--- src/rtl/multicycle_controller_pkg.sv ---
// Shared encodings for the multicycle MIPS sequencer.
// Opcodes, funct codes, FSM states and datapath select values.
package multicycle_controller_pkg;

    localparam int ISA_WIDTH = 32;

    typedef enum logic [2:0] {
        S_RESET     = 3'd0,
        S_FETCH     = 3'd1,
        S_DECODE    = 3'd2,
        S_EXECUTE   = 3'd3,
        S_MEM       = 3'd4,
        S_WRITEBACK = 3'd5
    } state_e;

    typedef enum logic [1:0] {
        PC_PLUS4  = 2'b00,
        PC_BRANCH = 2'b01,
        PC_JUMP   = 2'b10,
        PC_JR     = 2'b11
    } pc_src_e;

    typedef enum logic [1:0] {
        ALU_ADD    = 2'b00,
        ALU_SUB    = 2'b01,
        ALU_FUNCT  = 2'b10,
        ALU_OPCODE = 2'b11
    } alu_op_e;

    localparam logic [5:0] OP_RTYPE = 6'h00;
    localparam logic [5:0] OP_J     = 6'h02;
    localparam logic [5:0] OP_JAL   = 6'h03;
    localparam logic [5:0] OP_BEQ   = 6'h04;
    localparam logic [5:0] OP_BNE   = 6'h05;
    localparam logic [5:0] OP_LW    = 6'h23;
    localparam logic [5:0] OP_SW    = 6'h2B;
    localparam logic [5:0] FN_JR    = 6'h08;

    // addi..lui occupy opcodes 0x08-0x0F
    function automatic logic is_itype_alu(input logic [5:0] op);
        return op[5:3] == 3'b001;
    endfunction

endpackage

--- src/rtl/multicycle_controller_if.sv ---
// Control bus between the sequencer and the fetch/decode/ALU/memory units.
interface multicycle_controller_if
    import multicycle_controller_pkg::*;
#(
    parameter int CNT_WIDTH = 32
) ();

    logic [ISA_WIDTH-1:0] Instruction;
    logic                 zero;
    logic                 mem_ready;
    logic                 ir_write;
    logic                 pc_write;
    logic [1:0]           pc_src;
    logic                 RegWrite;
    logic                 RegDst;
    logic                 MemtoReg;
    logic                 Jal;
    logic                 ALUSrc;
    logic [1:0]           alu_op;
    logic                 MemRead;
    logic                 MemWrite;
    logic                 illegal;
    logic                 mem_error;
    logic [2:0]           state;
    logic [CNT_WIDTH-1:0] retired;

    modport master (
        input  Instruction, zero, mem_ready,
        output ir_write, pc_write, pc_src, RegWrite, RegDst,
               MemtoReg, Jal, ALUSrc, alu_op, MemRead, MemWrite,
               illegal, mem_error, state, retired
    );

    modport slave (
        output Instruction, zero, mem_ready,
        input  ir_write, pc_write, pc_src, RegWrite, RegDst,
               MemtoReg, Jal, ALUSrc, alu_op, MemRead, MemWrite,
               illegal, mem_error, state, retired
    );

endinterface

--- src/rtl/multicycle_controller_mem_wait_timer.sv ---
// Wait-state counter for the MEM phase.
// last_o marks the final cycle allowed before the access is abandoned.
module mem_wait_timer #(
    parameter int MEM_TIMEOUT = 255
) (
    input  logic clock,
    input  logic reset,
    input  logic en_i,
    output logic last_o
);

    localparam int W = (MEM_TIMEOUT < 2) ? 1 : $clog2(MEM_TIMEOUT);
    localparam logic [W-1:0] LAST = W'(MEM_TIMEOUT - 1);

    logic [W-1:0] cnt_q, cnt_d;

    assign last_o = (cnt_q == LAST);

    always_comb begin
        cnt_d = '0;
        if (en_i && !last_o) cnt_d = cnt_q + W'(1);
    end

    always_ff @(posedge clock or posedge reset) begin
        if (reset) cnt_q <= '0;
        else       cnt_q <= cnt_d;
    end

endmodule

--- src/rtl/multicycle_controller.sv ---
// Five-phase sequencer for the single-issue MIPS core: drives datapath
// strobes per state, waits on memory, flags faults, counts retirements.
module multicycle_controller
    import multicycle_controller_pkg::*;
#(
    parameter int MEM_TIMEOUT = 255,
    parameter int CNT_WIDTH   = 32
) (
    input  logic                    clock,
    input  logic                    reset,
    multicycle_controller_if.master bus
);

    state_e               state_q, state_d;
    logic [CNT_WIDTH-1:0] retired_q, retired_d;
    logic                 illegal_q, illegal_d;
    logic                 mem_error_q, mem_error_d;
    logic                 retire, tmr_en, tmr_last;

    logic [5:0] op, fn;
    logic is_r, is_jr, is_lw, is_sw, is_beq, is_bne;
    logic is_ialu, is_j, is_jal, legal;

    assign op      = bus.Instruction[31:26];
    assign fn      = bus.Instruction[5:0];
    assign is_r    = (op == OP_RTYPE);
    assign is_jr   = is_r && (fn == FN_JR);
    assign is_lw   = (op == OP_LW);
    assign is_sw   = (op == OP_SW);
    assign is_beq  = (op == OP_BEQ);
    assign is_bne  = (op == OP_BNE);
    assign is_ialu = is_itype_alu(op);
    assign is_j    = (op == OP_J);
    assign is_jal  = (op == OP_JAL);
    assign legal   = is_r | is_lw | is_sw | is_beq | is_bne | is_ialu;

    wire unused_instr = ^bus.Instruction[25:6];

    mem_wait_timer #(.MEM_TIMEOUT(MEM_TIMEOUT)) u_timer (
        .clock  (clock),
        .reset  (reset),
        .en_i   (tmr_en),
        .last_o (tmr_last)
    );

    always_comb begin
        state_d      = state_q;
        illegal_d    = illegal_q;
        mem_error_d  = mem_error_q;
        retire       = 1'b0;
        tmr_en       = 1'b0;
        bus.ir_write = 1'b0;
        bus.pc_write = 1'b0;
        bus.pc_src   = PC_PLUS4;
        bus.RegWrite = 1'b0;
        bus.RegDst   = 1'b0;
        bus.MemtoReg = 1'b0;
        bus.Jal      = 1'b0;
        bus.ALUSrc   = 1'b0;
        bus.alu_op   = ALU_ADD;
        bus.MemRead  = 1'b0;
        bus.MemWrite = 1'b0;
        unique case (state_q)
            S_RESET: state_d = S_FETCH;
            S_FETCH: begin
                bus.ir_write = 1'b1;
                bus.pc_write = 1'b1;
                state_d      = S_DECODE;
            end
            S_DECODE: begin
                unique case (1'b1)
                    is_j: begin
                        bus.pc_write = 1'b1;
                        bus.pc_src   = PC_JUMP;
                        retire       = 1'b1;
                        state_d      = S_FETCH;
                    end
                    is_jal: begin
                        bus.pc_write = 1'b1;
                        bus.pc_src   = PC_JUMP;
                        state_d      = S_WRITEBACK;
                    end
                    legal:   state_d = S_EXECUTE;
                    default: begin
                        illegal_d = 1'b1;
                        state_d   = S_FETCH;
                    end
                endcase
            end
            S_EXECUTE: begin
                if (is_r) begin
                    bus.alu_op = ALU_FUNCT;
                end else if (is_lw || is_sw) begin
                    bus.ALUSrc = 1'b1;
                end else if (is_ialu) begin
                    bus.ALUSrc = 1'b1;
                    bus.alu_op = ALU_OPCODE;
                end else begin
                    bus.alu_op = ALU_SUB;
                end
                if (is_beq || is_bne) begin
                    // not-taken leaves pc_src at pc+4
                    if (is_beq ? bus.zero : !bus.zero) begin
                        bus.pc_write = 1'b1;
                        bus.pc_src   = PC_BRANCH;
                    end
                    retire  = 1'b1;
                    state_d = S_FETCH;
                end else if (is_jr) begin
                    bus.pc_write = 1'b1;
                    bus.pc_src   = PC_JR;
                    retire       = 1'b1;
                    state_d      = S_FETCH;
                end else if (is_lw || is_sw) begin
                    state_d = S_MEM;
                end else begin
                    state_d = S_WRITEBACK;
                end
            end
            S_MEM: begin
                bus.MemRead  = is_lw;
                bus.MemWrite = is_sw;
                tmr_en       = !bus.mem_ready;
                if (bus.mem_ready) begin
                    retire  = is_sw;
                    state_d = is_lw ? S_WRITEBACK : S_FETCH;
                end else if (tmr_last) begin
                    mem_error_d = 1'b1;
                    state_d     = S_FETCH;
                end
            end
            S_WRITEBACK: begin
                bus.RegWrite = 1'b1;
                bus.RegDst   = is_r;
                bus.MemtoReg = is_lw;
                bus.Jal      = is_jal;
                retire       = 1'b1;
                state_d      = S_FETCH;
            end
            default: state_d = S_RESET;
        endcase
    end

    assign retired_d = retired_q + CNT_WIDTH'(retire);

    always_ff @(posedge clock or posedge reset) begin
        if (reset) begin
            state_q     <= S_RESET;
            retired_q   <= '0;
            illegal_q   <= 1'b0;
            mem_error_q <= 1'b0;
        end else begin
            state_q     <= state_d;
            retired_q   <= retired_d;
            illegal_q   <= illegal_d;
            mem_error_q <= mem_error_d;
        end
    end

    assign bus.state     = state_q;
    assign bus.retired   = retired_q;
    assign bus.illegal   = illegal_q;
    assign bus.mem_error = mem_error_q;

endmodule

--- src/flat_wrapper.sv ---
// flat-port wrapper written by rule: the top's interface ports become plain ports
module multicycle_controller_flat import multicycle_controller_pkg::*;
#(
    parameter int MEM_TIMEOUT = 255,
    parameter int CNT_WIDTH   = 32
)
  (clock, reset, bus_Instruction, bus_zero, bus_mem_ready, bus_ir_write, bus_pc_write, bus_pc_src, bus_RegWrite, bus_RegDst, bus_MemtoReg, bus_Jal, bus_ALUSrc, bus_alu_op, bus_MemRead, bus_MemWrite, bus_illegal, bus_mem_error, bus_state, bus_retired);
  multicycle_controller_if #(.CNT_WIDTH(CNT_WIDTH)) bus_i ();
  input  logic clock;
  input  logic reset;
  input wire logic [$bits(bus_i.Instruction)-1:0] bus_Instruction;
  input wire logic [$bits(bus_i.zero)-1:0] bus_zero;
  input wire logic [$bits(bus_i.mem_ready)-1:0] bus_mem_ready;
  output wire logic [$bits(bus_i.ir_write)-1:0] bus_ir_write;
  output wire logic [$bits(bus_i.pc_write)-1:0] bus_pc_write;
  output wire logic [$bits(bus_i.pc_src)-1:0] bus_pc_src;
  output wire logic [$bits(bus_i.RegWrite)-1:0] bus_RegWrite;
  output wire logic [$bits(bus_i.RegDst)-1:0] bus_RegDst;
  output wire logic [$bits(bus_i.MemtoReg)-1:0] bus_MemtoReg;
  output wire logic [$bits(bus_i.Jal)-1:0] bus_Jal;
  output wire logic [$bits(bus_i.ALUSrc)-1:0] bus_ALUSrc;
  output wire logic [$bits(bus_i.alu_op)-1:0] bus_alu_op;
  output wire logic [$bits(bus_i.MemRead)-1:0] bus_MemRead;
  output wire logic [$bits(bus_i.MemWrite)-1:0] bus_MemWrite;
  output wire logic [$bits(bus_i.illegal)-1:0] bus_illegal;
  output wire logic [$bits(bus_i.mem_error)-1:0] bus_mem_error;
  output wire logic [$bits(bus_i.state)-1:0] bus_state;
  output wire logic [$bits(bus_i.retired)-1:0] bus_retired;
  assign bus_i.Instruction = bus_Instruction;
  assign bus_i.zero = bus_zero;
  assign bus_i.mem_ready = bus_mem_ready;
  assign bus_ir_write = bus_i.ir_write;
  assign bus_pc_write = bus_i.pc_write;
  assign bus_pc_src = bus_i.pc_src;
  assign bus_RegWrite = bus_i.RegWrite;
  assign bus_RegDst = bus_i.RegDst;
  assign bus_MemtoReg = bus_i.MemtoReg;
  assign bus_Jal = bus_i.Jal;
  assign bus_ALUSrc = bus_i.ALUSrc;
  assign bus_alu_op = bus_i.alu_op;
  assign bus_MemRead = bus_i.MemRead;
  assign bus_MemWrite = bus_i.MemWrite;
  assign bus_illegal = bus_i.illegal;
  assign bus_mem_error = bus_i.mem_error;
  assign bus_state = bus_i.state;
  assign bus_retired = bus_i.retired;
  multicycle_controller #(.MEM_TIMEOUT(MEM_TIMEOUT), .CNT_WIDTH(CNT_WIDTH)) u_core (.clock(clock), .reset(reset), .bus(bus_i));
endmodule
--- config.mk ---
export PLATFORM = asap7
export DESIGN_NAME = multicycle_controller_flat
export DESIGN_NICKNAME = d
export VERILOG_FILES = /design/src/rtl/multicycle_controller_pkg.sv /design/src/rtl/multicycle_controller_if.sv /design/src/rtl/multicycle_controller_mem_wait_timer.sv /design/src/rtl/multicycle_controller.sv /design/src/flat_wrapper.sv
export SDC_FILE = /design/constraint.sdc
export NUM_CORES = 1
export LEC_CHECK = 0
export BUFFER_PORTS_ARGS = -buffer_cell BUFx4_ASAP7_75t_R
export CAP_MARGIN = 20
export CORE_UTILIZATION = 56
export CORNER = TC
export DETAILED_ROUTE_END_ITERATION = 12
export GPL_ROUTABILITY_DRIVEN = 0
export GPL_TIMING_DRIVEN = 0
export PLACE_DENSITY = 0.91
export SLEW_MARGIN = 20
export SYNTH_ARGS = -nofsm -noshare
export SYNTH_HDL_FRONTEND = slang
export SYNTH_SLANG_ARGS = --single-unit
--- constraint.sdc ---
# times in ps, capacitances in fF
create_clock -name clock -period 960 [get_ports clock]
set_input_delay 0 -clock clock [delete_from_list [all_inputs] [get_ports clock]]
set_output_delay 0 -clock clock [all_outputs]
set_load 2 [all_outputs]
Word-level counts from Yosys, hierarchy flattened
Index checks and enable logic that the tools add are counted.

word-level totals
  bits of input ports = 36
  word-level logic and storage cells = 83
  register bits = 45

operators by class
  reductions and logical operators = 14
  mux-type cells = 40
  $add $sub $neg = 2
  equality and inequality tests = 15
  bitwise gates (word level) = 7

operators with widths
  kind                                            count
  adder 32 x 1 -> 32 bit                          1
  two-way mux 1 bit                               22
  two-way mux 3 bit                               5
  one-hot mux 3 bit (5 select lines)              1
  two-way mux 2 bit                               7
  == test 6 x 2 -> 1 bit (second input constant)  2
  == test 6 x 3 -> 1 bit (second input constant)  2
  == test 6 bit (second input constant)           2
  adder 8 x 1 -> 8 bit (second input constant)    1
  == test 8 bit (second input constant)           1
  two-way mux 8 bit                               1
  == test 3 x 1 -> 1 bit (second input constant)  2
  == test 3 x 2 -> 1 bit (second input constant)  2
  == test 3 bit (second input constant)           2
  == test 6 x 4 -> 1 bit (second input constant)  1
  zero test 6 bit                                 1
  one-hot mux 3 bit (2 select lines)              1
  OR 1 bit                                        5
  one-hot mux 1 bit (4 select lines)              1
  one-hot mux 2 bit (2 select lines)              1
  OR reduction 2 bit                              2
  zero test 1 bit                                 3
  zero test 3 bit                                 1
  inequality test 3 bit (second input constant)   1
  7 further kinds                                 10

Logic depth before layout (Yosys ltp)
Gate-level depths: netlist of the first run.

  depth after elaboration = 9
  gate-level depth with buffers = 8

Cells and area by module
A second synthesis of the first run with hierarchy kept.

unflattened totals
  cells, all modules = 272
  area, all modules = 39.249 µm²

by module, submodules not included
  module                 cells an instance  area each (µm²)  sequential area each (µm²)  times used
  multicycle_controller  234                33.228           14.026                      1
  mem_wait_timer         38                 6.022            3.033                       1

Worst setup path after synthesis of the first run
OpenSTA, ideal clock, no wires.

  kind = register to register
  start point = register u_core.retired_q[6] (netlist: u_core.bus.retired[6])
  end point = register u_core.retired_q[26] (netlist: u_core.bus.retired[26])
  clock period less this slack = 356.0 ps
  arrival = 329.2 ps
  library setup time = 26.8 ps
  stages on the path, launching flop included = 7
  slack = 604.0 ps
  cells stage by stage = DFFASRHQNx1 -> OR4x1 -> OR4x1 -> OR4x1 -> OR3x1 -> OR5x1 -> XNOR2x1

between the ends
  longest elaborated chain between the ends = 1

ends and longest elaborated chain
  element                         line                          text
  from (decl)                     multicycle_controller.sv:15   logic [CNT_WIDTH-1:0] retired_q, retired_d;
  from (signal assigned)          multicycle_controller.sv:154  retired_q <= retired_d;
  adder 32 x 1 -> 32 bit          multicycle_controller.sv:144  assign retired_d = retired_q + CNT_WIDTH'(retire);
  named net u_core.retired_d[26]  multicycle_controller.sv:15

The timed path passes the listed nets, and every way through them passes these cells.
A chain may end at the register's enable or synchronous reset.

Worst setup path in the final report of the first run
Ends and elaborated chain as after synthesis.

==> flow_summary_export.csv, run 1 <==
group,metric,value,unit
clocking,cts.sinks,45,
sta,final-hold-violation-count,0,
power_and_ir_drop,worst_vdd_rail_ir_drop,0.0008479,V
power_and_ir_drop,pwr_density_cell,2742,nW/um^2
critical_path,ff2ff_path_depth,6,
sta,rsz_0062_raised_after_global_routing,"false",
critical_path,cpMostUsedCell,"OR4x1",
final_layout,multiInputGateArea,16.88,sq um
die,placement_rows,29,
clocking,worst_skew_pair.late_latency,56,ps
yosys,synthDominantCellAreaShare,0.4619,
die,floorplan.die.width,10.12,microns
clocking,ctsHtreeMaxLevel,2,
sta,fin_worst_hold_slack,10.27,ps
route,via_per_inst,6.347,
grt,grt_pass1_wl,1228,microns
final_layout,area.sequential,17.06,sq um
final_layout,stdcell_area,48.84,sq um
yosys,post_synth_most_frequent_cells,"DFFASRHQNx1 (45), INVx1 (45), XNOR2x2 (28), OR3x1 (26), OR4x1 (20)",
yosys,post_synth_num_cell_types,24,
yosys,synthesis.area_per_instance,0.1437,sq um
yosys,syn-instance-count,257,
sta,layout_min_cycle_time,382.1,ps
yosys,ys_top_cells_by_area,"DFFASRHQNx1 (46%), XNOR2x2 (12%), OR3x1 (6.2%)",
placed_design,detailed_place_hpwl,581.1,microns
die,die-area,102.4,sq um
grt,gr-total-overflow,0,
placed_design,placement.cell_area,47.56,sq um
sta,layout_worst_path_cycle_share,0.3980,
placed_design,io_buffer_count,64,
min_path,holdPathStages,5,
grt,grt_usage,0.09314,
outcome,run_status,"finished, final reports clean",
placed_design,count_of_placed_standard_cells_including_taps,425,
yosys,synthesis_warning_total,1,
critical_path,worst-endpoint-required,998,ps
sta,max_freq,2617,MHz
die,initial_core_util,0.5862,
sta,setup_tns,0,ps
final_layout,filler_cell_count,286,
route,dr.first_iter.drc_count,20,
sta,final-setup-viol-count,0,
final_layout,final_stage_net_count,419,
yosys,netlist_area,36.93,sq um
grt,number_of_global_route_vias_before_repair,2742,
critical_path,crit_chain,"OR4x1 -> OR4x1 -> OR4x1 -> OR3x1 -> OR5x1 -> XNOR2x1",
min_path,worst_hold_path_type,"in -> reg",
die,io_pins,86,
clocking,cts-buffers-inserted,5,
die,die-height,10.12,microns
yosys,ys_async_sr_fraction,1.000,
sta,report.final.slew_viol_count,0,
critical_path,critical_path.endpoint_type,"register",
critical_path,delay_of_the_slowest_critical_path_stage,87,ps
clocking,cts-root-buf,"BUFx2",
critical_path,critical-path-slowest-cell,"DFFASRHQNx1",
yosys,predominant_post_synthesis_flop_cell,"DFFASRHQNx1",
run,timing.max_cap.violations,0,
sta,final_skew,6.111,ps
yosys,sequential_area_share_after_synthesis,0.4619,
power_and_ir_drop,power.static_leakage,0.04225,uW
yosys,synth.largest_area_cell,"DFFASRHQNx1",
final_layout,diodes,0,
final_layout,layout_cell_share_with_drive_strength_beyond_1,0.3890,
yosys,number_of_synthesized_register_bits,45,
critical_path,worst-endpoint-arrival,420,ps
route,wl_per_cell,1.692,microns
critical_path,setup_crit_start_kind,"register",
route,count_of_vias_placed_by_the_detailed_router,2799,
clocking,max-clock-path-buffers,2,
critical_path,timing_worst_setup_path_type,"reg -> reg",
route,drc,0,
final_layout,layout.cells.non_filler,441,
route,ant_nets,0,
route,drt_first_pass_iters,3,
clocking,tritoncts,"built",
critical_path,cp_max_fo,6,
grt,grt_max_degree,23,
sta,timing_worst_slew_pin_value,60.83,ps
die,placeableCoreArea,63.00,sq um
sta,timing.max_slew.rel_slack,0.8099,
clocking,cts.repair_timing.setup_buffer_count,0,
route,wl,746,microns
clocking,clk_pin_slew,37,ps
final_layout,utilization,0.7753,
final_layout,syn2layout_area_growth,32.25,%
==> per-stage QoR <==
step / power, uW / worst slack [ps]
floorplan: 87.09 / 604.0
global placement: 106.2 / 586.4
detailed placement: 107.7 / 583.9
CTS: 133.8 / 582.0
global route: 138.7 / 570.8
finish: 133.9 / 577.9
==> power by group <==
group / internal, uW / switching (uW)
clock network: 9.33 / 17.6
logic: 29.2 / 29.6
registers: 42.7 / 5.37
total: 81.3 / 52.6
==> final timing paths <==
path	start	end	slack [ps]
max in group asynchronous	reset	u_core.bus.retired[5]	889
min in group asynchronous	reset	u_core.bus.mem_error	12
hold / removal	bus_Instruction[28]	u_core.bus.illegal	10
setup / recovery	u_core.bus.retired[6]	u_core.bus.retired[26]	578
hold reg to reg	u_core.bus.mem_error	u_core.bus.mem_error	53
setup reg to reg	u_core.bus.retired[6]	u_core.bus.retired[26]	578
==> worst max-delay path, delay by kind of cell, from the launching register on <==
kind	cells	cell delay [ps]
and+or+nand+nor	5	262
DFF	1	87
xor gates and xnor gates	1	14
==> final cells by class <==
type	instances	share of cell area
well taps	58	0.03463
multi-input cells	152	0.3457
plain buffers	11	0.01642
inverters	48	0.04418
clock buffers	6	0.01104
flip-flops and latches	45	0.3493
tie cells	45	0.04030
repair buffers	75	0.1567
clock inverters	1	0.001791
==> registers in the layout, indices dropped and copies added (netlist names) <==
name and count:
u_core.bus.illegal 1, u_core.bus.mem_error 1, u_core.bus.retired 32, u_core.bus.state 3, u_core.u_timer.cnt_q 8
==> cell usage in the layout (no fill, tap or decap) <==
master and count:
DFFASRHQNx1 45, NAND2x1 6, AO32x1 1, BUFx10 1, OAI21x1 5, XNOR2x1 2
BUFx12f 1, AND5x1 2, TIEHIx1 45, AOI221x1 1, BUFx8 1, BUFx4 64
XNOR2x2 28, OA211x2 3, AO21x1 4, OR4x1 20, NOR2x1 4, OR5x1 10
AND3x1 17, AND2x2 9, XOR2x2 2, BUFx2 25, INVx1 44, OR3x1 26
OR2x2 6, NOR3x1 2, INVx2 4, OA21x2 4, INVx4 1
==> metal layers <==
| layer | GRT usage | wire length, microns | share of wire |
|---|---|---|---|
| M7 | 0 | 0 | 0 |
| M6 | 0 | 0 | 0 |
| M5 | 0.03212 | 34 | 0.046 |
| M4 | 0.03528 | 94 | 0.13 |
| M3 | 0.1976 | 388 | 0.52 |
| M2 | 0.1891 | 229 | 0.31 |
==> cells by family (layout without fill, tap and decap cells) <==
family | after synthesis | count (layout) | synth area share
XOR/XNOR | 32 | 32 | 0.1398
buffers and inverters | 59 | 141 | 0.07975
AND/OR/NAND/NOR | 102 | 102 | 0.2629
flip-flops | 45 | 45 | 0.4619
AO/OA/AOI/OAI | 18 | 18 | 0.05448
other | 1 | 45 | 0.001184
==> what timing repair did <==
| action | 4_1_cts | 5_1_grt |
|---|---|---|
| hold endpoints to repair | 32 | 0 |
| hold buffers | 9 | 0 |
| gates resized for setup | 0 | 0 |
Note: power is estimated with default switching activity, not from simulation.
==> run 2, diff against run 1 <==
Settings changed: CORE_UTILIZATION 56 to 53, PLACE_DENSITY 0.91 to 0.87.
Clock period 960 ps to 375 ps, I/O delays scaled along.
==> run 2 against run 1 <==
Flip-flop and latch count unchanged. Sequential power rose to 2.5 times the previous value. Setup slack worse by 570 ps. Largest power group unchanged.
==> flow_summary_export.csv, run 2 (synthesized netlist as in run 1, its figures left out) <==
group,metric,value,unit
outcome,run_status,"finished, final reports clean",
critical_path,cp_max_fo,6,
route,wl,719,microns
route,via_per_inst,6.351,
critical_path,worst-r2r-setup-slack,11,ps
clocking,clk_pin_slew,41,ps
route,drt_first_pass_iters,4,
min_path,worst_hold_path_type,"in -> async",
grt,busiest_layer,"M2",
route,drc,0,
clocking,worst_skew_pair.late_latency,55,ps
grt,number_of_global_route_vias_before_repair,2640,
grt,use_m4,0.03124,
clocking,tritoncts,"built",
sta,timing.max_slew.rel_slack,0.7937,
grt,grtUsagem2,0.1779,
placed_design,io_buffer_count,64,
clocking,ctsHtreeMaxLevel,2,
critical_path,setup_crit_start_kind,"register",
power_and_ir_drop,power.static_leakage,0.04250,uW
power_and_ir_drop,sw_frac_of_total,0.3879,
clocking,max-clock-path-buffers,2,
final_layout,commonest_non_fill_non_tap_cells_in_the_layout,"BUFx4 (64), DFFASRHQNx1 (45), TIEHIx1 (45)",
sta,layout_min_cycle_time,364.1,ps
sta,final-setup-viol-count,0,
sta,timing_worst_slew_pin_value,66.02,ps
power_and_ir_drop,p_switching,133.0,uW
clocking,cts-root-buf,"BUFx2",
power_and_ir_drop,worst_vdd_rail_ir_drop,0.002294,V
final_layout,final_stage_net_count,420,
power_and_ir_drop,pwr_density_cell,7006,nW/um^2
power_and_ir_drop,comb_power_share,0.437,
critical_path,critical_path.endpoint_type,"register",
power_and_ir_drop,power_frac_clock,0.205,
grt,m3_use_gr,0.1684,
final_layout,mostFrequentLayoutCell,"BUFx4",
die,io_pins,86,
die,floorplan.die.width,10.35,microns
grt,gr-total-overflow,0,
route,count_of_vias_placed_by_the_detailed_router,2820,
clocking,post_cts_resize_count,0,
clocking,cts.sinks,45,
die,die-area,107.1,sq um
route,ant_nets,0,
sta,layout_worst_path_cycle_share,0.9709,
sta,max_freq,2747,MHz
final_layout,syn2layout_area_growth,32.53,%
critical_path,worst-endpoint-required,420,ps
placed_design,place_worst_setup_slack,-1.036,ps
grt,grt_pass1_wl,1187,microns
power_and_ir_drop,power_report.internal_total,209.8,uW
grt,grt_usage,0.08247,
die,placeableCoreArea,67.36,sq um
final_layout,largest_register_ffs,32,
critical_path,timing_worst_setup_path_type,"reg -> reg",
clocking,cts-buffers-inserted,5,
critical_path,worst-endpoint-arrival,409,ps
sta,final.setup.worst_slack,10.93,ps
sta,report.final.slew_viol_count,0,
final_layout,diodes,0,
final_layout,layout_cell_share_with_drive_strength_beyond_1,0.3906,
route,dr.first_iter.drc_count,83,
die,placement_rows,30,
placed_design,detailed_place_hpwl,551.9,microns
die,die-height,10.35,microns
die,initial_core_util,0.5483,
sta,rsz_0062_raised_after_global_routing,"false",
sta,fin_worst_hold_slack,2.347,ps
route,wl_per_cell,1.619,microns
power_and_ir_drop,power.share.sequential,0.357,
sta,final_skew,5.754,ps
grt,grt_max_degree,27,
sta,final-hold-violation-count,0,
run,timing.max_cap.violations,0,
-- run 2: metal layers --
layer | vias up | routed length [microns]
M1 | 1062 | -
M2 | 1518 | 253
M3 | 197 | 358
M4 | 43 | 77
M5 | 0 | 29
M6 | 0 | 0
M7 | - | 0
-- run 2: power groups by stage --
stage	Combinational [uW]	Sequential, uW	Clock [uW]
2_1_floorplan	98.5	124	0
3_3_place_gp	146	126	0
3_5_place_dp	148	126	0
4_1_cts	150	123	71.3
5_1_grt	157	124	74.3
6_report	150	122	70.4
-- run 2: layout make-up --
cell class / instances / area [sq um]
buffer: 11 / 0.8019
fill: 337 / 18.41
tie: 45 / 1.968
timing repair buffer: 76 / 7.684
multi-input combinational: 152 / 16.88
tap: 60 / 1.750
clock buffer: 6 / 0.5686
sequential: 45 / 17.06
inverter: 48 / 2.158
clock inverter: 1 / 0.07290
-- run 2: worst max-delay path, cell delays in order (launching register included) --
cell and delay [ps]:
DFFASRHQNx1 75, OR4x1 54, OR4x1 57, OR4x1 46
OR3x1 45, OR4x1 45, XNOR2x2 30
-- run 2: repair_timing --
item | CTS | global route
setup endpoints to repair | 5 | 1
hold endpoints to repair | 22 | 0
setup buffers | 1 | 1
hold buffers | 9 | 0
pin swaps | 0 | 0
-- run 2: path summary, 6_finish.rpt --
| kind | end | start | cells past startpoint |
|---|---|---|---|
| min in group clock | u_core.bus.state[2] | bus_mem_ready | 4 |
| setup / recovery | u_core.bus.retired[28] | u_core.bus.retired[7] | 6 |
| hold reg to reg | u_core.bus.mem_error | u_core.bus.mem_error | 1 |
| max in group asynchronous | u_core.u_timer.cnt_q[6] | reset | 6 |
| hold / removal | u_core.bus.state[2] | reset | 5 |
| setup reg to reg | u_core.bus.retired[28] | u_core.bus.retired[7] | 6 |
-- run 2: through the flow --
step           std cells  TNS (ps)  total power, uW  utilization  cell area, sq um
2_1_floorplan        301         0            222.9            -             38.86
3_3_place_gp         425    -1.244            272.4       0.6998             47.14
3_5_place_dp         426    -1.056            274.4       0.7048             47.47
4_1_cts              443         0            344.0       0.7253             48.86
5_1_grt              444         0            354.9       0.7266             48.95
6_report             444         0            342.9       0.7266             48.95
==> run 3, diff against run 2 <==
Settings changed: CORE_UTILIZATION 53 to 50, PLACE_DENSITY 0.87 to 0.83.
==> run 3 against run 2 <==
Die area grew 4.8%. Core utilization shrank 4.1 points. First-iteration DRC count shrank 25%. Critical endpoint is now u_core.bus.retired[24].
==> flow_summary_export.csv, run 3 (synthesized netlist as in run 1, its figures left out) <==
group,metric,value,unit
outcome,run_status,"finished, final reports clean",
power_and_ir_drop,comb_power_share,0.438,
clocking,max-clock-path-buffers,2,
route,wl_per_cell,1.641,microns
route,via_per_inst,6.352,
grt,gr-total-overflow,0,
final_layout,commonest_non_fill_non_tap_cells_in_the_layout,"BUFx4 (64), DFFASRHQNx1 (45), TIEHIx1 (45)",
critical_path,critical_path.endpoint_type,"register",
final_layout,syn2layout_area_growth,32.65,%
critical_path,crit_chain,"OR4x1 -> OR4x1 -> OR4x1 -> OR3x1 -> OR5x1 -> XNOR2x1",
sta,report.final.slew_viol_count,0,
sta,layout_worst_path_cycle_share,0.9761,
sta,final-hold-violation-count,0,
critical_path,setup_crit_start_kind,"register",
grt,use_m4,0.03084,
final_layout,diodes,0,
clocking,cts-root-buf,"BUFx2",
final_layout,layout_cell_share_with_drive_strength_beyond_1,0.3906,
route,drc,0,
final_layout,final_stage_net_count,420,
final_layout,mostFrequentLayoutCell,"BUFx4",
grt,number_of_global_route_vias_before_repair,2716,
route,wl,732,microns
clocking,cts.sinks,45,
sta,final_skew,6.422,ps
die,floorplan.die.width,10.59,microns
final_layout,layout.cells.non_filler,446,
grt,grt_usage,0.08232,
sta,fin_worst_hold_slack,8.340,ps
sta,layout_min_cycle_time,366.0,ps
power_and_ir_drop,worst_vdd_rail_ir_drop,0.001960,V
route,ant_nets,0,
die,placement_rows,31,
critical_path,worst-endpoint-arrival,404,ps
clocking,worst_skew_pair.late_latency,56,ps
die,placeableCoreArea,71.41,sq um
critical_path,timing.critical_path.max_delay_family,"simple AND/OR/NAND/NOR gates",
die,io_pins,86,
die,die-height,10.59,microns
route,count_of_vias_placed_by_the_detailed_router,2833,
sta,timing_worst_slew_pin_value,64.03,ps
placed_design,count_of_placed_standard_cells_including_taps,428,
sta,timing.max_slew.rel_slack,0.7999,
critical_path,cp.buffers_inverters,0,
final_layout,largest_register_ffs,32,
clocking,ctsHtreeMaxLevel,2,
placed_design,io_buffer_count,64,
critical_path,timing_worst_setup_path_type,"reg -> reg",
grt,m3_use_gr,0.1685,
power_and_ir_drop,power.share.sequential,0.358,
sta,rsz_0062_raised_after_global_routing,"false",
run,timing.max_cap.violations,0,
grt,busiest_layer,"M2",
power_and_ir_drop,power.static_leakage,0.04235,uW
sta,final-setup-viol-count,0,
critical_path,worst-endpoint-required,413,ps
grt,grtUsagem2,0.1786,
power_and_ir_drop,p_switching,133.7,uW
final_layout,filler_cell_count,372,
clocking,cts-buffers-inserted,5,
critical_path,delay_of_the_slowest_critical_path_stage,75,ps
min_path,worst_hold_path_type,"in -> reg",
final_layout,utilization,0.6860,
route,drt_first_pass_iters,4,
placed_design,detailed_place_hpwl,570.5,microns
critical_path,cp_max_fo,6,
clocking,post_cts_resize_count,0,
sta,setup_tns,0,ps
grt,grt_max_degree,27,
power_and_ir_drop,report.power.total,343.6,uW
route,dr.first_iter.drc_count,62,
die,initial_core_util,0.5171,
clocking,tritoncts,"built",
power_and_ir_drop,pwr_density_cell,7015,nW/um^2
critical_path,critical-path-slowest-cell,"DFFASRHQNx1",
power_and_ir_drop,power_frac_clock,0.203,
critical_path,cpMostUsedCell,"OR4x1",
clocking,clk_pin_slew,37,ps
die,die-area,112.2,sq um
power_and_ir_drop,sw_frac_of_total,0.3890,
sta,max_freq,2732,MHz
power_and_ir_drop,power_report.internal_total,209.9,uW
grt,grt_pass1_wl,1212,microns
## run 3: changes by cell type in the layout (fill, tap and decap cells not counted)
cell and delta:
BUFx3 -1, BUFx2 +1
## run 3: layout make-up
class	count	area, sq um	area share
buffer	11	0.8019	0.01637
clock buffer	6	0.5686	0.01161
clock inverter	1	0.07290	0.001488
inverter	48	2.158	0.04405
multi-input combinational	152	16.88	0.3446
sequential	45	17.06	0.3482
tap	62	1.808	0.03690
tie	45	1.968	0.04018
timing repair buffer	76	7.669	0.1565
## run 3: timing repair
item,CTS,global route
setup buffers,1,0
hold endpoints to repair,22,6
endpoints found under the setup margin,5,0
hold buffers,9,1
## run 3: final timing paths
path	slack (ps)	cells past startpoint	end	from
setup / recovery	9	6	u_core.bus.retired[24]	u_core.bus.retired[7]
hold / removal	8	4	u_core.bus.state[2]	bus_mem_ready
max in group asynchronous	285	7	u_core.u_timer.cnt_q[6]	reset
min in group asynchronous	21	6	u_core.bus.retired[8]	reset
hold reg to reg	55	1	u_core.bus.mem_error	u_core.bus.mem_error
setup reg to reg	9	6	u_core.bus.retired[24]	u_core.bus.retired[7]
## run 3: power groups by stage
stage | Clock [uW] | Sequential, uW | Combinational [uW]
5_1_grt | 75.4 | 124 | 157
3_3_place_gp | 0 | 126 | 146
2_1_floorplan | 0 | 124 | 98.5
6_report | 69.9 | 123 | 151
4_1_cts | 70.0 | 123 | 150
3_5_place_dp | 0 | 126 | 149
## run 3: layer usage
layer	wire, microns	part of all wire
M3	367	0.50
M2	255	0.35
M5	31	0.042
M7	0	0
M4	78	0.11
M6	0	0
## run 3: through the flow
stage	setup slack, ps	instance area (sq um)
4_1_cts	10.08	48.92
6_report	8.955	48.99
2_1_floorplan	19.01	38.86
5_1_grt	2.505	48.99
3_5_place_dp	-1.558	47.53
3_3_place_gp	0.4699	47.20
## run 3: worst min-delay path: stages
cell and delay [ps]:
BUFx2 15, BUFx4 26, AO21x1 21, OR2x2 22
